<file path="config.mk">
export PLATFORM = ihp-sg13g2
export DESIGN_NAME = tx_align_pattern_gen_flat
export DESIGN_NICKNAME = d
export VERILOG_FILES = /design/src/rtl/tx_align_pattern_gen_pkg.sv /design/src/rtl/tx_align_pattern_gen_if.sv /design/src/rtl/tx_align_pattern_gen_prbs7.sv /design/src/rtl/tx_align_pattern_gen.sv /design/src/flat_wrapper.sv
export SDC_FILE = /design/constraint.sdc
export NUM_CORES = 1
export LEC_CHECK = 0
export BUFFER_PORTS_ARGS = -buffer_cell sg13g2_buf_1
export CORE_MARGIN = 22
export CORE_UTILIZATION = 45
export DETAILED_ROUTE_END_ITERATION = 8
export HOLD_SLACK_MARGIN = 0.03
export PLACE_DENSITY = 0.68
export SKIP_CTS_REPAIR_TIMING = 1
export SYNTH_ARGS = -nofsm -noshare
export SYNTH_HDL_FRONTEND = slang
export SYNTH_SLANG_ARGS = --single-unit
export TNS_END_PERCENT = 10
</file>
<file path="constraint.sdc">
create_clock -name clk160 -period 1.3 [get_ports clk160]
set_input_delay 0 -clock clk160 [delete_from_list [all_inputs] [get_ports clk160]]
set_output_delay 0 -clock clk160 [all_outputs]
set_load 0.01 [all_outputs]
</file>
<file path="src/rtl/tx_align_pattern_gen_pkg.sv">
// tx_align_pattern_gen_pkg: shared state encodings and link constants
package tx_align_pattern_gen_pkg;
    typedef enum logic [2:0] {
        ST_IDLE  = 3'd0,
        ST_TRAIN = 3'd1,
        ST_HOLD  = 3'd2,
        ST_GUARD = 3'd3,
        ST_DATA  = 3'd4
    } state_t;
    localparam logic [6:0] PRBS_SEED     = 7'h7F;
    localparam logic [7:0] IDLE_WORD_DEF = 8'hAC;
endpackage

</file>
<file path="src/rtl/tx_align_pattern_gen_if.sv">
// tx_align_pattern_gen_if: user word valid/ready handshake
interface tx_align_pattern_gen_if;
    logic [7:0] tx_data;
    logic       tx_valid;
    logic       tx_ready;
    modport master (output tx_data, output tx_valid, input tx_ready);
    modport slave  (input tx_data, input tx_valid, output tx_ready);
endinterface

</file>
<file path="src/rtl/tx_align_pattern_gen_prbs7.sv">
// prbs7_par8: x^7+x^6+1 Fibonacci LFSR advanced 8 bits, first bit lands in word[7]
module prbs7_par8 (
    input  logic [6:0] state,
    output logic [7:0] word,
    output logic [6:0] next_state
);
    logic [6:0] s;
    always_comb begin
        s = state;
        word = '0;
        for (int i = 7; i >= 0; i--) begin
            word[i] = s[6] ^ s[5];
            s = {s[5:0], s[6] ^ s[5]};
        end
        next_state = s;
    end
endmodule

</file>
<file path="src/rtl/tx_align_pattern_gen.sv">
// tx_align_pattern_gen: PRBS7 training, guard idles and user data toward the OSERDES
module tx_align_pattern_gen
    import tx_align_pattern_gen_pkg::*;
#(
    parameter logic [7:0]  IDLE_WORD     = IDLE_WORD_DEF,
    parameter int          LOCK_HOLD     = 16,
    parameter int          GUARD_WORDS   = 8,
    parameter logic [19:0] TRAIN_TIMEOUT = 20'hFFFFF
) (
    input  logic                         clk160,
    input  logic                         totalCounterResetb_manual,
    input  logic                         enable,
    input  logic                         train_req,
    input  logic                         rx_delay_ready,
    tx_align_pattern_gen_if.slave        tx,
    output logic [7:0]                   d_out,
    output logic                         training_active,
    output logic                         link_up,
    output logic [15:0]                  words_sent,
    output logic [7:0]                   train_timeouts
);
    localparam int HW = $clog2(LOCK_HOLD + 1);
    localparam int GW = $clog2(GUARD_WORDS + 1);
    state_t        state, state_n;
    logic [6:0]    prbs, prbs_n, prbs_next;
    logic [7:0]    prbs_word, d_n, to_n;
    logic [19:0]   train_cnt, train_n;
    logic [HW-1:0] hold_cnt, hold_n;
    logic [GW-1:0] guard_cnt, guard_n;
    logic [15:0]   words_n;
    logic          rq_s1, rq_s2, rq_prev, rdy_s1, rdy_s;
    logic          train_req_rise, accept;

    prbs7_par8 u_prbs (.state(prbs), .word(prbs_word), .next_state(prbs_next));

    assign train_req_rise  = rq_s2 && !rq_prev;
    assign tx.tx_ready     = (state == ST_DATA) && enable && !train_req_rise;
    assign accept          = tx.tx_valid && tx.tx_ready;
    assign training_active = (state == ST_TRAIN) || (state == ST_HOLD);
    assign link_up         = (state == ST_GUARD) || (state == ST_DATA);

    always_comb begin
        state_n = state;
        prbs_n  = prbs;
        train_n = train_cnt;
        hold_n  = hold_cnt;
        guard_n = guard_cnt;
        d_n     = IDLE_WORD;
        words_n = words_sent;
        to_n    = train_timeouts;
        if (!enable) begin
            state_n = ST_IDLE;
        end else if (train_req_rise && state != ST_IDLE) begin
            state_n = ST_TRAIN;
            train_n = '0;
            prbs_n  = PRBS_SEED;
        end else begin
            case (state)
                ST_IDLE: begin
                    state_n = ST_TRAIN;
                    train_n = '0;
                    prbs_n  = PRBS_SEED;
                end
                ST_TRAIN: begin
                    d_n     = prbs_word;
                    prbs_n  = prbs_next;
                    train_n = train_cnt + 20'd1;
                    if (rdy_s) begin
                        state_n = ST_HOLD;
                        hold_n  = '0;
                    end else if (train_cnt == TRAIN_TIMEOUT - 20'd1) begin
                        to_n    = train_timeouts + {7'd0, train_timeouts != 8'hFF};
                        prbs_n  = PRBS_SEED;
                        train_n = '0;
                    end
                end
                ST_HOLD: begin
                    d_n    = prbs_word;
                    prbs_n = prbs_next;
                    if (!rdy_s) begin
                        state_n = ST_TRAIN;
                    end else if (hold_cnt == HW'(LOCK_HOLD - 1)) begin
                        state_n = ST_GUARD;
                        guard_n = '0;
                    end else begin
                        hold_n = hold_cnt + HW'(1);
                    end
                end
                ST_GUARD: begin
                    state_n = (guard_cnt == GW'(GUARD_WORDS - 1)) ? ST_DATA : ST_GUARD;
                    guard_n = guard_cnt + GW'(1);
                end
                ST_DATA: begin
                    d_n     = accept ? tx.tx_data : IDLE_WORD;
                    words_n = words_sent + {15'd0, accept && words_sent != 16'hFFFF};
                end
                default: state_n = ST_IDLE;
            endcase
        end
    end

    always_ff @(posedge clk160 or negedge totalCounterResetb_manual) begin
        if (!totalCounterResetb_manual) begin
            rq_s1          <= 1'b0;
            rq_s2          <= 1'b0;
            rq_prev        <= 1'b0;
            rdy_s1         <= 1'b0;
            rdy_s          <= 1'b0;
            state          <= ST_IDLE;
            prbs           <= PRBS_SEED;
            train_cnt      <= '0;
            hold_cnt       <= '0;
            guard_cnt      <= '0;
            d_out          <= IDLE_WORD;
            words_sent     <= '0;
            train_timeouts <= '0;
        end else begin
            rq_s1          <= train_req;
            rq_s2          <= rq_s1;
            rq_prev        <= rq_s2;
            rdy_s1         <= rx_delay_ready;
            rdy_s          <= rdy_s1;
            state          <= state_n;
            prbs           <= prbs_n;
            train_cnt      <= train_n;
            hold_cnt       <= hold_n;
            guard_cnt      <= guard_n;
            d_out          <= d_n;
            words_sent     <= words_n;
            train_timeouts <= to_n;
        end
    end
endmodule

</file>
<file path="src/flat_wrapper.sv">
// flat-port wrapper written by rule: the top's interface ports become plain ports
module tx_align_pattern_gen_flat import tx_align_pattern_gen_pkg::*;
#(
    parameter logic [7:0]  IDLE_WORD     = IDLE_WORD_DEF,
    parameter int          LOCK_HOLD     = 16,
    parameter int          GUARD_WORDS   = 8,
    parameter logic [19:0] TRAIN_TIMEOUT = 20'hFFFFF
)
  (clk160, totalCounterResetb_manual, enable, train_req, rx_delay_ready, d_out, training_active, link_up, words_sent, train_timeouts, tx_tx_data, tx_tx_valid, tx_tx_ready);
  tx_align_pattern_gen_if tx_i ();
  input  logic clk160;
  input  logic totalCounterResetb_manual;
  input  logic enable;
  input  logic train_req;
  input  logic rx_delay_ready;
  output logic [7:0] d_out;
  output logic training_active;
  output logic link_up;
  output logic [15:0] words_sent;
  output logic [7:0] train_timeouts;
  input wire logic [$bits(tx_i.tx_data)-1:0] tx_tx_data;
  input wire logic [$bits(tx_i.tx_valid)-1:0] tx_tx_valid;
  output wire logic [$bits(tx_i.tx_ready)-1:0] tx_tx_ready;
  assign tx_i.tx_data = tx_tx_data;
  assign tx_i.tx_valid = tx_tx_valid;
  assign tx_tx_ready = tx_i.tx_ready;
  tx_align_pattern_gen #(.IDLE_WORD(IDLE_WORD), .LOCK_HOLD(LOCK_HOLD), .GUARD_WORDS(GUARD_WORDS), .TRAIN_TIMEOUT(TRAIN_TIMEOUT)) u_core (.clk160(clk160), .totalCounterResetb_manual(totalCounterResetb_manual), .enable(enable), .train_req(train_req), .rx_delay_ready(rx_delay_ready), .tx(tx_i), .d_out(d_out), .training_active(training_active), .link_up(link_up), .words_sent(words_sent), .train_timeouts(train_timeouts));
endmodule
</file>
==> summary.txt <==
Status
  – Outcome: finished, violations left
  – Failing checks: fanout limit

Synth
  – Top post-synthesis cells by area: dfrbpq_1 54%, xnor2_1 5.0%, nand2_1 4.3%
  – Distinct cell type count after synthesis: 32
  – Share of the synthesized area in the top cell type: 0.538
  – Yosys reg bits: 76
  – Synth Flop Type: dfrbpq_1
  – Sequential-to-total area share from yosys stat: 0.538
  – Mapped Cells: 395
  – Mapped Nets: 409
  – Synthesis warning total: 1
  – Syn Area/Cell: 17.5 sq um
  – Synthesized area: 6920 sq um
  – Most common cell in the netlist: dfrbpq_1
  – Most frequent cells after synthesis: 76 x dfrbpq_1, 41 x nand2_1, 29 x o21ai_1
  – Cell taking the most area after synthesis: dfrbpq_1

Pwr
  – Net Switching: 0.894 mW
  – Clock share of power: 0.290
  – Sequential share of power: 0.637
  – Power Density: 646 nW/um^2
  – Max VDD drop: 14.8 mV
  – Comb power frac: 0.073
  – Static leakage: 465 nW
  – Sw frac: 0.169
  – P_int: 4.40 mW

Global route
  – Vias in the first global route: 3,223
  – Grt total ovfl: 0
  – Largest net degree at the start of global routing: 17
  – Overall global routing resource usage: 0.0608
  – Initial antenna violation count: 0
  – First-pass GRT wire length: 20.0 mm

Cells and area
  – Layout cell share with drive strength beyond 1: 0.0862
  – Ant. Diodes: 0
  – Non-filler instance count after layout: 522
  – Final instance area: 8200 sq um
  – Layout net count: 534
  – Synth-to-Final Area Change: 18.5%

Critical path
  – Crit-path max cell delay: 0.21 ns
  – CP startpoint kind: flop
  – Worst R2R End: u_core.train_timeouts[0]
  – Slowest cell on crit path: dfrbpq_1
  – Crit path DAT: 1.47 ns
  – Critical path, cell by cell: nand3_1 -> nor4_2 -> buf_1 -> and2_2 -> buf_2 -> nand4_1 -> nor2b_1
  – Top delay family on crit path: simple AND/OR/NAND/NOR gates
  – Reg2Reg Setup Slack: 0.05 ns
  – R2R depth: 7
  – R2r startpoint: u_core.train_cnt[8]
  – Critical path capture point type: flop
  – Req. time, crit path: 1.52 ns
  – Critical Path Fanout Max: 8
  – Worst Path Buf+Inv: 2
  – Worst Setup Path Type: reg2reg

STA
  – Tmin final: 1.25 ns
  – Setup_tns: 0 ns
  – Slew Limit Fails: 0
  – Setup violations, final: 0
  – Rel. slew slack: 0.851
  – Fmax achieved: 799 MHz
  – Period utilization: 0.963
  – Setup Skew: 0.00433 ns
  – Pins over their fanout limit: 1
  – RSZ-0062 raised after global routing: true
  – Min Hold Slack: 0.0375 ns
  – Final-report hold violation count: 0
  – Slew @ Worst Pin: 0.374 ns

Clock tree
  – Worst-Skew Late Latency: 0.33 ns
  – CTS clk-pin slew, worst paths: 0.03 ns
  – Root buf cell: buf_4
  – CTS Buf Count: 17
  – Sink Count: 76
  – Clock tree buffer depth: 2
  – H-tree Lvls: 4
  – CTS tree: done

Routing
  – Drt pass-1 iters: 4
  – ANT nets after route: 0
  – Wire length per cell: 23.6 um
  – Final WL: 12.3 mm
  – Iteration-0 DRC Markers: 147
  – Via/cell ratio: 6.04
  – Metal3 routed WL: 5.15 mm
  – Routed wl Metal4: 224 um
  – DRT Metal2 WL: 6.94 mm
  – DR top layer: Metal4
  – Drc violations: 0
  – Via Count: 3,151

Placement
  – Placed cells: 485
  – Port Buffers: 48
  – GPL Wtd Cong: 0.512
  – DPL Wire Length: 9.52 mm
  – Placed Instance Area: 7530 sq um

Die
  – Die Ht: 168 um
  – Row count: 32
  – Top Ports: 49
  – Starting Density: 0.462
  – Core Area: 15,000 sq um
  – Chip width: 168 um
  – Die ar.: 28,200 sq um
  – Tap Cells: 0

Hold path
  – Hold Path Depth: 4
  – Hold Startpoint: enable
  – Hold Crit Class: in2reg
  – Worst hold endpoint: u_core.state[0]

Run
  – Max-Cap Viols: 0
[cells in the final DEF (no fill, tap or decap)]
master / netlist / layout
buf_1: 4 / 92
dfrbpq_1: 76 / 76
nand2_1: 41 / 41
o21ai_1: 29 / 29
nor2_1: 26 / 26
nand3_1: 25 / 25
xnor2_1: 24 / 24
inv_1: 17 / 21
nand4_1: 19 / 19
buf_8: 2 / 16
xor2_1: 13 / 13
a21oi_1: 13 / 13
buf_2: 2 / 13
nand2b_1: 12 / 12
a21o_1: 12 / 12
dlygate4sd3_1: 0 / 12
and2_1: 10 / 10
nor3_1: 9 / 9
nor4_1: 11 / 9
and3_1: 7 / 7
a22oi_1: 7 / 7
nor2b_1: 7 / 7
or2_1: 6 / 6
nor4_2: 2 / 4
a21oi_2: 3 / 3
nor3_2: 3 / 3
buf_4: 5 / 3
nor2_2: 2 / 2
or3_1: 2 / 2
and4_1: 2 / 2
nand3b_1: 2 / 2
and2_2: 1 / 1
mux2_1: 1 / 1
[cells by family after synthesis]
logic type             Yosys count  share of synthesized area
multiplexers                     1                    0.00262
XOR/XNOR                        37                     0.0776
AO/OA/AOI/OAI                   64                     0.0943
buffers and inverters           30                     0.0375
AND/OR/NAND/NOR                187                      0.250
flip-flops                      76                      0.538
[layout make-up]
class	instances	area [sq um]
clock buffers	17	392
clock inverters	4	21.8
fillers	827	6780
inverters	17	92.5
multi-input cells	289	2960
flip-flops and latches	76	3720
repair buffers	119	1010
[stage by stage]
stage | setup slack (ns) | power, mW | utilization
floorplan | 0.105 | 3.62 | -
global placement | 0.0936 | 3.75 | 0.503
detailed placement | 0.0365 | 3.77 | 0.503
CTS | 0.0175 | 5.30 | 0.531
global route | -0.0297 | 5.47 | 0.548
finish | 0.0482 | 5.30 | 0.548
[worst register-to-register path, stage by stage (launching register included)]
cell      delay, ns
dfrbpq_1       0.21
nand3_1        0.13
nor4_2         0.20
buf_1          0.12
and2_2         0.15
buf_2          0.13
nand4_1        0.11
nor2b_1        0.09
[power by group through the flow]
stage                     clock network [mW]  registers [mW]  logic (mW)
final                                   1.54            3.38       0.386
after global routing                    1.66            3.38       0.422
after CTS                               1.57            3.38       0.359
after detailed placement                   0            3.41       0.357
after global placement                     0            3.40       0.353
after floorplan                            0            3.40       0.222
[worst max path at each step]
stage / slack (ns) / from / cells after the start / endpoint
detailed placement: 0.04 / u_core.train_cnt[5] / 7 / u_core.prbs[6]
finish: 0.05 / u_core.train_cnt[8] / 7 / u_core.train_timeouts[0]
CTS: 0.02 / u_core.train_cnt[5] / 7 / u_core.prbs[6]
floorplan: 0.10 / u_core.train_cnt[4] / 6 / u_core.train_timeouts[4]
global placement: 0.09 / u_core.train_cnt[5] / 7 / u_core.train_cnt[5]
global route: -0.03 / u_core.train_cnt[8] / 7 / u_core.train_timeouts[0]
[routing by layer]
metal   track usage  vias to the layer above
Metal1            -                     1679
Metal2        0.157                     1431
Metal3       0.0938                       41
Metal4            0                        0
Metal5            0                        -
[registers in the layout, summed over array words and instances (netlist names)]
name                   flops
u_core.hold_cnt            5
u_core.words_sent         16
u_core.rq_prev             1
u_core.rq_s1               1
u_core.rq_s2               1
u_core.rdy_s               1
u_core.rdy_s1              1
u_core.train_timeouts      8
u_core.d_out               8
u_core.guard_cnt           4
u_core.prbs                7
u_core.train_cnt          20
u_core.state               3
(Power assumes the default switching activity.)
